### src/rtl/ir_sweep_seq.sv
// IR line-sensor sweep sequencer: powers the emitters, converts each channel through
// the A2D interface, stores the results and publishes right-minus-left position error.
module ir_sweep_seq #(
    parameter int NUM_CH    = 6,
    parameter int IR_SETTLE = 4096,
    parameter int TMO       = 1024
) (
    input  logic               clk,
    input  logic               rst,
    input  logic               go,
    output logic               strt_cnv,
    output logic [2:0]         chnnl,
    input  logic               cnv_cmplt,
    input  logic [11:0]        res,
    output logic               IR_en,
    output logic               busy,
    output logic               sweep_done,
    output logic signed [15:0] err,
    output logic               a2d_tmo,
    input  logic [2:0]         rd_idx,
    output logic [11:0]        rd_res
);

    localparam int SW = $clog2(IR_SETTLE + 1);
    localparam int TW = $clog2(TMO + 1);
    localparam logic [SW-1:0] SETTLE_LAST = SW'(IR_SETTLE - 1);
    localparam logic [TW-1:0] TMO_LAST    = TW'(TMO - 1);
    localparam logic [2:0]    LAST_CH     = 3'(NUM_CH - 1);
    localparam logic [2:0]    HALF_CH     = 3'(NUM_CH / 2);

    localparam logic [2:0] S_IDLE    = 3'd0;
    localparam logic [2:0] S_SETTLE  = 3'd1;
    localparam logic [2:0] S_START   = 3'd2;
    localparam logic [2:0] S_GAP     = 3'd3;
    localparam logic [2:0] S_WAIT    = 3'd4;
    localparam logic [2:0] S_CAPTURE = 3'd5;
    localparam logic [2:0] S_DONE    = 3'd6;

    logic [2:0]    state;
    logic [SW-1:0] settle_cnt;
    logic [TW-1:0] wait_cnt;
    logic [11:0]   cap_res;
    logic [13:0]   left_acc;
    logic [13:0]   right_acc;
    logic [11:0]   bank [NUM_CH];

    assign strt_cnv = (state == S_START);
    assign busy     = (state != S_IDLE);

    // NOTE: all state updates use non-blocking assignments so every register samples
    // pre-edge values; blocking here would make results depend on statement order.
    always_ff @(posedge clk) begin
        if (rst) begin
            state      <= S_IDLE;
            IR_en      <= 1'b0;
            sweep_done <= 1'b0;
            a2d_tmo    <= 1'b0;
            chnnl      <= '0;
            err        <= '0;
            settle_cnt <= '0;
            wait_cnt   <= '0;
            cap_res    <= '0;
            left_acc   <= '0;
            right_acc  <= '0;
            // NOTE: the bank is reset because rd_res exposes it directly; a reset
            // sweep must read back as zeros, not leftover data.
            for (int i = 0; i < NUM_CH; i++) bank[i] <= '0;
        end else begin
            sweep_done <= 1'b0;
            case (state)
                S_IDLE: begin
                    if (go) begin
                        state      <= S_SETTLE;
                        a2d_tmo    <= 1'b0;
                        settle_cnt <= '0;
                        chnnl      <= '0;
                        IR_en      <= 1'b1;
                        left_acc   <= '0;
                        right_acc  <= '0;
                    end
                end
                S_SETTLE: begin
                    if (settle_cnt == SETTLE_LAST) state <= S_START;
                    else settle_cnt <= settle_cnt + 1'b1;
                end
                S_START: state <= S_GAP;
                // cnv_cmplt may still be high from the previous conversion here.
                S_GAP: begin
                    wait_cnt <= '0;
                    state    <= S_WAIT;
                end
                S_WAIT: begin
                    if (cnv_cmplt) begin
                        cap_res <= res;
                        state   <= S_CAPTURE;
                    end else if (wait_cnt == TMO_LAST) begin
                        cap_res <= '0;
                        a2d_tmo <= 1'b1;
                        state   <= S_CAPTURE;
                    end else begin
                        wait_cnt <= wait_cnt + 1'b1;
                    end
                end
                S_CAPTURE: begin
                    bank[chnnl] <= cap_res;
                    if (chnnl < HALF_CH) left_acc  <= left_acc + 14'(cap_res);
                    else                 right_acc <= right_acc + 14'(cap_res);
                    if (chnnl == LAST_CH) begin
                        state <= S_DONE;
                    end else begin
                        chnnl <= chnnl + 1'b1;
                        state <= S_START;
                    end
                end
                S_DONE: begin
                    err        <= 16'(right_acc) - 16'(left_acc);
                    IR_en      <= 1'b0;
                    sweep_done <= 1'b1;
                    state      <= S_IDLE;
                end
                default: state <= S_IDLE;
            endcase
        end
    end

    // NOTE: rd_res gets a default before the conditional so no latch is inferred.
    always_comb begin
        rd_res = '0;
        if (32'(rd_idx) < NUM_CH) rd_res = bank[rd_idx];
    end

endmodule
### config.mk
export PLATFORM = asap7
export DESIGN_NAME = ir_sweep_seq
export DESIGN_NICKNAME = d
export VERILOG_FILES = /design/src/rtl/ir_sweep_seq.sv
export SDC_FILE = /design/constraint.sdc
export NUM_CORES = 1
export LEC_CHECK = 0
export ABC_AREA = 1
export BUFFER_PORTS_ARGS = -buffer_cell BUFx4_ASAP7_75t_R
export CORE_MARGIN = 3
export CORE_UTILIZATION = 40
export CORNER = BC
export DETAILED_ROUTE_END_ITERATION = 6
export GPL_ROUTABILITY_DRIVEN = 0
export GPL_TIMING_DRIVEN = 1
export PLACE_DENSITY_LB_ADDON = 0.25
export REMOVE_ABC_BUFFERS = 1
export SLEW_MARGIN = 30
export SYNTH_ARGS = -nofsm -noshare
export SYNTH_HDL_FRONTEND = slang
export SYNTH_SLANG_ARGS = --single-unit
### constraint.sdc
# times in ps, capacitances in fF
create_clock -name clk -period 530 [get_ports clk]
set_input_delay 53 -clock clk [delete_from_list [all_inputs] [get_ports clk]]
set_output_delay 53 -clock clk [all_outputs]
set_load 2 [all_outputs]
After elaboration in Yosys (flattened, before gate mapping). Memories as Yosys holds them, arrays and structs flattened. Cells that the tools add are included.

Register bits after elaboration: 89. Latch bits: 0. Bits in writable memories: 72. Memory bits (read-only): 0. Input bits: 19. Output and inout bits: 36. Word-level logic and storage cells: 95. Memories: 1.

Memories: bank (words 6, bits a word 12, rd ports 1, clocked after Yosys merged registers in 0, wr ports 6, line 45) `logic [11:0] bank [NUM_CH];`.

Add/subtract/negate cells: 6. $mul: 0. Div/mod/pow operators: 0. Order comparisons: 2. Eq/ne operators: 19. Shift operators: 0. Multiplexer cells: 38. Bitwise operators: 0. Reductions and logical operators: 18.

Operators by type and width (count): 14-bit one-hot mux with 2 select lines (2); 12-bit two-way mux (4); 14-bit two-way mux (3); 14-bit by 12-bit adder with 14-bit output (2); 13-bit two-way mux (2); 13-bit one-hot mux with 2 select lines (1); 3-bit two-way mux (8); 11-bit two-way mux (2); 11-bit one-hot mux with 2 select lines (1); 2-bit != test (second input constant) (9); 3-bit one-hot mux with 6 select lines (1); 3-bit AND reduction (6); 14-bit by 14-bit subtractor with 15-bit output (1); 13-bit by 1-bit adder with 13-bit output (second input constant) (1); 13-bit by 12-bit equality test with 1-bit output (second input constant) (1); 3-bit equality test (second input constant) (4); 2-bit nonzero test (6); 12-bit OR reduction (1); 11-bit by 1-bit adder with 11-bit output (second input constant) (1); 11-bit by 10-bit equality test with 1-bit output (second input constant) (1); 1-bit two-way mux (11); 3-bit by 2-bit equality test with 1-bit output (second input constant) (2); 3-bit one-hot mux with 2 select lines (1); 1-bit one-hot mux with 2 select lines (2); 9 further kinds (10).

Logic depth before layout (Yosys ltp). Gate-level depths: netlist of run 1.

Depth after elaboration: 6. Depth in mapped cells: 12. Gate-level depth less buffers: 11.

Least setup slack after synthesis of run 1. Ideal clock, no wire load.

Kind: register to register. Start: register cap_res[1]. End: register left_acc[8]. Setup time: 13.9 ps. Data arrival time: 212.5 ps. Required time: 516.1 ps. Slack: 303.7 ps. Cell stages (with the launch flop): 10. Buffers on the path: 1. Period minus slack after synthesis: 226.3 ps. Path through: DFFHQNx1 -> BUFx2 -> INVx1 -> FAx1 -> NOR2x1 -> AO21x1 -> NAND2x1 -> AND3x1 -> OAI21x1 -> AOI21x1.

Cells in the longest elaborated chain, start to end: 3.

Ends and longest elaborated chain: from (decl) (line 42) `logic [11:0] cap_res;`; from (signal assigned) (line 94) `cap_res <= res;`; 14-bit by 12-bit adder with 14-bit output (line 106) `if (chnnl < HALF_CH) left_acc <= left_acc + 14'(cap_res);`; 14-bit two-way mux (line 106); 14-bit one-hot mux with 2 select lines (line 70) `case (state)`; to (signal assigned) (line 106); to (decl) (line 43) `logic [13:0] left_acc;`.

Every way passes these cells. The select of a mux whose other input is x is not followed. A chain may end at the register's enable or synchronous reset.

Final worst setup path of run 1.
Start: input rd_idx[0]. End: output rd_res[1].

Cells in the longest elaborated chain, start to end: 2. Elaborated cells between the ends (all ways): 3. Those cells by class: 1 x order compare; 1 x mux; 1 x memory.

Ends and longest elaborated chain: from (decl) (line 20) `input logic [2:0] rd_idx,`; memory 6 x 12 bit or 3-bit less-than comparator (tied branches); 12-bit two-way mux * (line 129) `if (32'(rd_idx) < NUM_CH) rd_res = bank[rd_idx];`; to (decl) (line 21) `output logic [11:0] rd_res`.

Mark *: on every way between the ends. The rest lies on a longest branch, timed or not.

==> run summary, run 1 <==
1st-pass router iterations - 4
most frequent cells after synthesis - INVx1 (215), DFFHQNx1 (184), AO21x1 (167)
first-pass GRT wire length - 5640 um
prevailing post-synth register cell - DFFHQNx1
nets - 1456
Peak VDD IR - 2.25 mV
Post-CTS Resized - 0
Port Buffer Count - 54
fmax - 2.67 GHz
Synth Instances - 1432
Min Hold Slack - 5.21 ps
number of remaining DRC errors - 0
Reg area - 53.7 um^2
worst-path maximum fanout - 50
Sink Count - 184
WL/cell - 2.30 um
synthesized flop and latch total - 184
hold bufs inserted after CTS - 0
Multi-input gate area - 99.7 um^2
CTS Buf Count - 17
setup violators final - 0
GRT overflow - 0
largest net degree at the start of global routing - 51
vias in the first global route - 10358
Tot GR Track Use - 6.24%
Yosys top cell area share - 31.7%
Avg Inst Size Synth - 0.118 um^2
Hold Crit Class - input pin to flop
RSZ-0062 raised after global routing - no
Worst EP required - 477 ps
reg2reg setup slack - 233 ps
Final Critical Period - 375 ps
placed cell count - 1565
ys async rst share - 0%
count leader, synth - INVx1
Setup Skew - 6.76 ps
FP Rows - 75
CP startpoint kind - input pin
Final Hold Viols - 0
Via-to-Cell Ratio - 7.18
GRT M2 Usage - 15.2%
Leak - 115 nW
Detail Placement HPWL - 2700 um
die width - 26.6 um
initial DRC count - 169
top area cells in the synthesized netlist - DFFHQNx1 (32%), AO21x1 (8.6%), NAND2x1 (8.4%), AOI21x1 (7.1%), NOR2x1 (6.3%)
Filler Cells Inserted - 2097
synthesized area - 170 um^2
# IOs - 55
# diodes - 0
core box area - 416 um^2
die outline area - 707 um^2
setup_tns - 0 ps
final-report max-slew violation count - 0
status - finished, final reports clean
PnR Total Power - 1.12 mW
die span in y - 26.6 um
Seq/Total Area, Yosys - 31.7%
GRT busiest layer - M2
CTS tree - done
Slew @ Worst Pin - 175 ps
headroom to the max-slew limit - 45.2%
crit end category - primary output
Yosys warning count - 1
critical path type - input pin to primary output
DRT antenna net count - 0
Worst Path Arrival - 322 ps
Power Dens Cells - 6210 nW/um^2
share of cells above drive strength 1 - 20.9%
Starting Density - 40.8%
Cell variety after synth - 44
routed vias - 11474
GR Util M3 - 12.0%
Clk Latency, worst-skew pair - 69 ps
Max-Cap Viols - 0
Clock Tree Root - BUFx4
M4 Use GR - 1.95%
non-filler instance count after layout - 1597
final WL - 3670 um
post-CTS setup buffer count - 0
post-synth top area cell - DFFHQNx1
area grow syn2layout - 6.49%
Clock Tree Buf Depth - 2
final worst path period share - 70.7%
CTS clk-pin slew, worst paths - 16 ps
H-tree depth - 4
==> worst max-delay path, stage by stage <==
cell and delay, ps:
BUFx4 33, INVx1 82, BUFx3 45, AO21x1 22, AO21x1 16, AO21x1 18
OAI21x1 6, BUFx4 21
==> worst paths after layout <==
| kind | from | to | cells past startpoint |
|---|---|---|---|
| max | rd_idx[0] | rd_res[1] | 8 |
| min | res[7] | cap_res[7]$_SDFFE_PP0P_ | 3 |
| max reg2reg | state[2]$_SDFFE_PP0P_ | bank[6][7]$_DFFE_PP_ | 7 |
| min reg2reg | bank[3][3]$_SDFFCE_PN0P_ | bank[3][3]$_SDFFCE_PN0P_ | 1 |
==> layout make-up <==
class | instances | area share [%]
timing repair buffer | 57 | 3.20
inverter | 228 | 5.70
clock inverter | 9 | 1.18
tap | 150 | 2.42
sequential | 184 | 29.7
clock buffer | 23 | 2.56
multi-input combinational | 946 | 55.2
==> metal layers <==
metal	routed length, um	vias to the layer above
M2	1590	6319
M1	-	4619
M6	0	0
M3	1730	487
M4	293	49
M7	0	-
M5	55	0
==> cells by family (layout without fill, tap and decap cells) <==
kind of cell | Yosys count | after routing | synth area share (%)
AOI/OAI and AO/OA | 468 | 468 | 29.7
buffers and inverters | 302 | 317 | 9.56
DFF | 184 | 184 | 31.7
xor gates and xnor gates | 59 | 59 | 5.58
and+or+nand+nor | 408 | 408 | 22.6
adders and majority gates | 11 | 11 | 0.981
==> flip-flops by register name, indices dropped and copies added, names as in the netlist, 3 cells and up <==
register,cells
wait_cnt,11
settle_cnt,13
right_acc,14
left_acc,14
chnnl,3
bank,96
err,15
cap_res,12
state,3
==> power by group <==
group | switching (mW) | total, mW | leakage, nW | internal [mW]
clock network | 0.230 | 0.490 | 5.31 | 0.260
registers | 0.00359 | 0.529 | 29.4 | 0.525
logic | 0.0637 | 0.102 | 80.3 | 0.0379
total | 0.297 | 1.12 | 115 | 0.823
==> cell usage in the layout, fill, tap and decap left out, types with 8 or more instances in the layout <==
master	n
INVx1	215
DFFHQNx1	184
AO21x1	167
NAND2x1	163
NOR2x1	123
AOI21x1	103
OAI21x1	70
BUFx4	55
AND2x2	53
AO22x1	53
OA21x2	47
XOR2x2	37
XNOR2x2	22
AND3x1	21
BUFx10	16
OAI22x1	9
MAJx2	8
INVx2	8
AO21x2	8
NOR2x2	8
==> per-stage QoR <==
stage,setup slack [ps],cell area (um^2),util (%)
global route,152,181,43.4
CTS,169,181,43.4
detailed placement,170,174,41.8
finish,155,181,43.4
global placement,172,174,41.8
floorplan,265,164,-
No activity file was read; power rests on OpenSTA's default activity.
==> inputs of run 2 (changes only) <==
- clock period: 530 -> 310 ps (I/O delays scaled with it)
==> run 2 against run 1 <==
Against the previous run: critical path depth down 1; sequential share of layout area fell by 0.40 points; sequential cell count is the same; total power grew 69%; routed wire length shrank 1.0%; combinational power grew 80%; core utilization up 0.60 points; via count increased by 0.42%; register-to-register slack got worse by 180 ps; setup slack got worse by 100 ps; critical endpoint is now bank[2][11]$_SDFFCE_PN0P_; largest cell class unchanged; highest routed layer unchanged.
==> run summary, run 2 (synthesis results as in run 1) <==
1st-pass router iterations - 3
Final Critical Period - 258 ps
share of cells above drive strength 1 - 23.0%
post-CTS setup buffer count - 0
most frequent cells in the layout - INVx1 (215), DFFHQNx1 (184), AO21x1 (167)
Min Hold Slack - 2.95 ps
Worst Path Arrival - 320 ps
setup violators final - 0
routed vias - 11522
Final Hold Viols - 0
fmax - 3.87 GHz
final-report max-slew violation count - 0
Clock Tree Root - BUFx4
Worst EP required - 372 ps
PnR Total Power - 1.89 mW
Port Buffer Count - 54
hold bufs inserted after CTS - 26
headroom to the max-slew limit - 63.9%
Multi-input gate area - 99.7 um^2
Via-to-Cell Ratio - 7.05
Reg area - 53.7 um^2
setup_tns - 0 ps
critical path type - flop to flop
Biggest register - bank
GRT overflow - 0
die width - 26.6 um
FP Rows - 75
CP startpoint kind - flop
DP Area - 175 um^2
Post-CTS Resized - 0
initial DRC count - 149
Power Dens Cells - 10300 nW/um^2
nets - 1494
crit end category - flop
Slew @ Worst Pin - 115 ps
area grow syn2layout - 7.95%
die span in y - 26.6 um
largest net degree at the start of global routing - 50
# IOs - 55
DRT antenna net count - 0
first-pass GRT wire length - 5640 um
most common cell after layout, fill and taps aside - INVx1
CP max stage cell - DFFHQNx1
final WL - 3630 um
critical-path cell list - INVx2 > NAND2x2 > NOR2x2 > AND4x1 > OR2x2 > INVx1 > AO22x1
WL/cell - 2.22 um
# diodes - 0
final worst path period share - 83.3%
Tot GR Track Use - 6.20%
core box area - 416 um^2
CTS Buf Count - 17
Clk Latency, worst-skew pair - 68 ps
Hold Crit Class - input pin to flop
Setup Skew - 5.93 ps
worst-path maximum fanout - 16
RSZ-0062 raised after global routing - no
Sink Count - 184
Design Area, Final - 183 um^2
worst slack at placement - 51.4 ps
biggest regs - bank x96, err x15
CTS tree - done
Worst Slack Setup Final - 51.9 ps
Largest register FFs - 96
Filler Cells Inserted - 2148
Detail Placement HPWL - 2740 um
Max-Cap Viols - 0
CP peak stage delay - 56 ps
H-tree depth - 4
Clock Tree Buf Depth - 2
Peak VDD IR - 3.90 mV
number of remaining DRC errors - 0
Starting Density - 40.8%
CTS clk-pin slew, worst paths - 15 ps
die outline area - 707 um^2
Leak - 117 nW
vias in the first global route - 10617
status - finished, final reports clean
==> run 2: cell count changes in the layout (fill, tap and decap cells not counted), sizes merged <==
cell / before / now
BUF: 80 / 114
INV: 232 / 237
CKINVDC: 5 / 4
==> run 2: layer usage <==
layer,vias to the layer above,share of wire [%],wire [um],track usage (%)
M1,4695,-,-,-
M2,6291,43,1560,14.7
M3,471,47,1700,12.0
M4,65,8.5,310,2.05
M5,0,1.8,64,1.26
M6,0,0,0,0
M7,-,0,0,0
==> run 2: layout make-up <==
type / count / share of cell area, %
well taps: 150 / 2.39
clock buffers: 19 / 2.03
flip-flops and latches: 184 / 29.3
repair buffers: 95 / 4.80
inverters: 228 / 5.63
clock inverters: 13 / 1.37
multi-input cells: 946 / 54.5
==> run 2: power by group <==
part | switching, mW | internal, mW | total (mW)
clock | 0.422 | 0.381 | 0.803
sequential | 0.00599 | 0.898 | 0.904
combinational | 0.111 | 0.0729 | 0.184
==> run 2: stage by stage <==
stage,util (%),cells
3_5_place_dp,42.1,1577
2_1_floorplan,-,1358
5_1_grt,44.0,1635
4_1_cts,44.0,1635
3_3_place_gp,42.1,1577
6_report,44.0,1635
==> run 2: final timing paths <==
path / cells past startpoint / end / start / slack [ps]
worst min register to register: 1 / bank[3][4]$_SDFFCE_PN0P_ / bank[3][4]$_SDFFCE_PN0P_ / 35
worst max-delay path: 7 / bank[2][11]$_SDFFCE_PN0P_ / state[2]$_SDFFE_PP0P_ / 52
worst min-delay path: 3 / left_acc[2]$_SDFFE_PP0P_ / rst / 3
worst max register to register: 7 / bank[2][11]$_SDFFCE_PN0P_ / state[2]$_SDFFE_PP0P_ / 52
==> run 2: critical path: cells and delay by family, from the launching register on <==
family,cells,cell delay [ps]
buf+inv,2,44
flops,1,56
simple gates,4,118
compound gates,1,28
==> inputs of run 3 (changes only) <==
- clock period: 310 -> 210 ps (I/O delays scaled with it)
==> run 3 against run 2 <==
Against the previous run: sequential share of layout area decreased by 2.3 points; largest cell class unchanged; the run now ends with negative setup slack unresolved; clock-buffer cell count decreased by 1; setup slack got worse by 58 ps; die area unchanged; sequential cell count unchanged; clock skew increased by 1.3 ps; routed wire length increased by 6.3%.
==> run summary, run 3 (synthesis results as in run 1) <==
CP startpoint kind - flop
GRT overflow - 0
final worst path period share - 103%
Worst EP required - 189 ps
H-tree depth - 4
Filler Cells Inserted - 2144
setup violators final - 5
Worst Path Arrival - 196 ps
largest net degree at the start of global routing - 30
Tot GR Track Use - 6.56%
biggest regs - bank x96, err x15
Worst Slack Setup Final - -6.53 ps
die outline area - 707 um^2
critical path type - flop to primary output
DP Area - 183 um^2
WL/cell - 2.18 um
Comb pwr share - 11.0%
sequential share of power - 46.1%
internal power - 2.06 mW
worst-path maximum fanout - 2
initial DRC count - 196
Max-Cap Viols - 0
Final Critical Period - 217 ps
share of cells above drive strength 1 - 30.4%
FP Rows - 75
Largest register FFs - 96
most frequent cells in the layout - INVx1 (213), DFFHQNx1 (181), AO21x1 (165)
final WL - 3860 um
Clock Tree Buf Depth - 2
clock share of power - 43.0%
Power Dens Cells - 14600 nW/um^2
1st-pass router iterations - 4
fmax - 4.62 GHz
number of remaining DRC errors - 0
die span in y - 26.6 um
routed vias - 12294
# diodes - 0
CTS clk-pin slew, worst paths - 16 ps
Sink Count - 184
Design Area, Final - 199 um^2
Final Hold Viols - 0
Leak - 138 nW
setup_tns - -26.2 ps
Via-to-Cell Ratio - 6.93
status - finished, violations left
Hold Crit Class - input pin to flop
CTS Buf Count - 17
# IOs - 55
Biggest register - bank
Clock Tree Root - BUFx4
Peak VDD IR - 6.27 mV
Detail Placement HPWL - 2910 um
Starting Density - 40.8%
DRT antenna net count - 0
most common cell after layout, fill and taps aside - INVx1
Net Sw Frac - 28.9%
area grow syn2layout - 17.3%
RSZ-0062 raised after global routing - yes
PnR Total Power - 2.89 mW
reg2reg setup slack - 0.9 ps
Clk Latency, worst-skew pair - 69 ps
nets - 1633
NetSw - 835 uW
die width - 26.6 um
vias in the first global route - 11062
first-pass GRT wire length - 5920 um
Port Buffer Count - 54
headroom to the max-slew limit - 76.6%
Slew @ Worst Pin - 74.9 ps
Setup Skew - 7.19 ps
violated checks - negative setup slack
final-report max-slew violation count - 0
core box area - 416 um^2
CTS tree - done
crit end category - primary output
## run 3: changes by cell type in the layout (fill, tap and decap cells not counted), sizes merged
cell / before / now
CKINVDC: 4 / 10
INV: 237 / 232
NOR2: 131 / 133
BUF: 114 / 250
## run 3: stage by stage
stage,util (%),std cells,hold WS [ps],setup WS [ps]
2_1_floorplan,-,1358,15.7,-48.1
3_3_place_gp,44.1,1664,34.2,1.98
3_5_place_dp,44.1,1664,34.5,-1.53
4_1_cts,47.0,1751,2.94,-9.77
5_1_grt,47.8,1774,2.21,-17.3
6_report,47.8,1774,7.38,-6.53
## run 3: final cells by class
cell class	count	area, um^2	area share [%]
tap	150	4.37	2.20
timing repair buffer	232	22.3	11.2
sequential	184	53.7	27.0
clock inverter	14	3.82	1.92
inverter	228	10.4	5.21
multi-input combinational	948	100	50.5
clock buffer	18	3.81	1.91
## run 3: repair_timing
action	4_1_cts	5_1_grt
hold buffers	41	0
resized for setup	14	39
endpoints found under the hold margin	21	0
setup buffers	14	21
cloned	0	2
endpoints found under the setup margin	14	82
pin swaps	18	27
## run 3: power by group through the flow
stage	sequential (mW)	combinational [mW]	clock, mW
floorplan	1.38	0.174	0
global placement	1.38	0.293	0
global route	1.33	0.332	1.30
detailed placement	1.38	0.293	0
finish	1.33	0.318	1.24
CTS	1.33	0.308	1.25
## run 3: worst paths after layout
kind | start | end | depth (start not counted)
worst max-delay path | bank[3][10]$_SDFFCE_PN0P_ | rd_res[10] | 6
worst min-delay path | cnv_cmplt | wait_cnt[0]$_SDFFE_PP0P_ | 6
worst max register to register | state[0]$_SDFFE_PP0P_ | bank[5][5]$_DFFE_PP_ | 9
worst min register to register | a2d_tmo$_SDFFE_PP0P_ | a2d_tmo$_SDFFE_PP0P_ | 1
## run 3: critical path, cell delays in order (launching register included)
cell      delay (ps)
DFFHQNx1          37
INVx1              9
OA21x2            17
OA21x2            13
OA21x2            17
AO21x1            17
BUFx4f            14
## run 3: metal layers
layer	track usage [%]	part of all wire, %	routed length (um)	vias up
M5	1.38	1.7	65	0
M3	12.3	46	1780	495
M2	16.1	44	1680	6763
M1	-	-	-	4975
M4	2.07	8.4	326	61
M7	0	0	0	-
M6	0	0	0	0
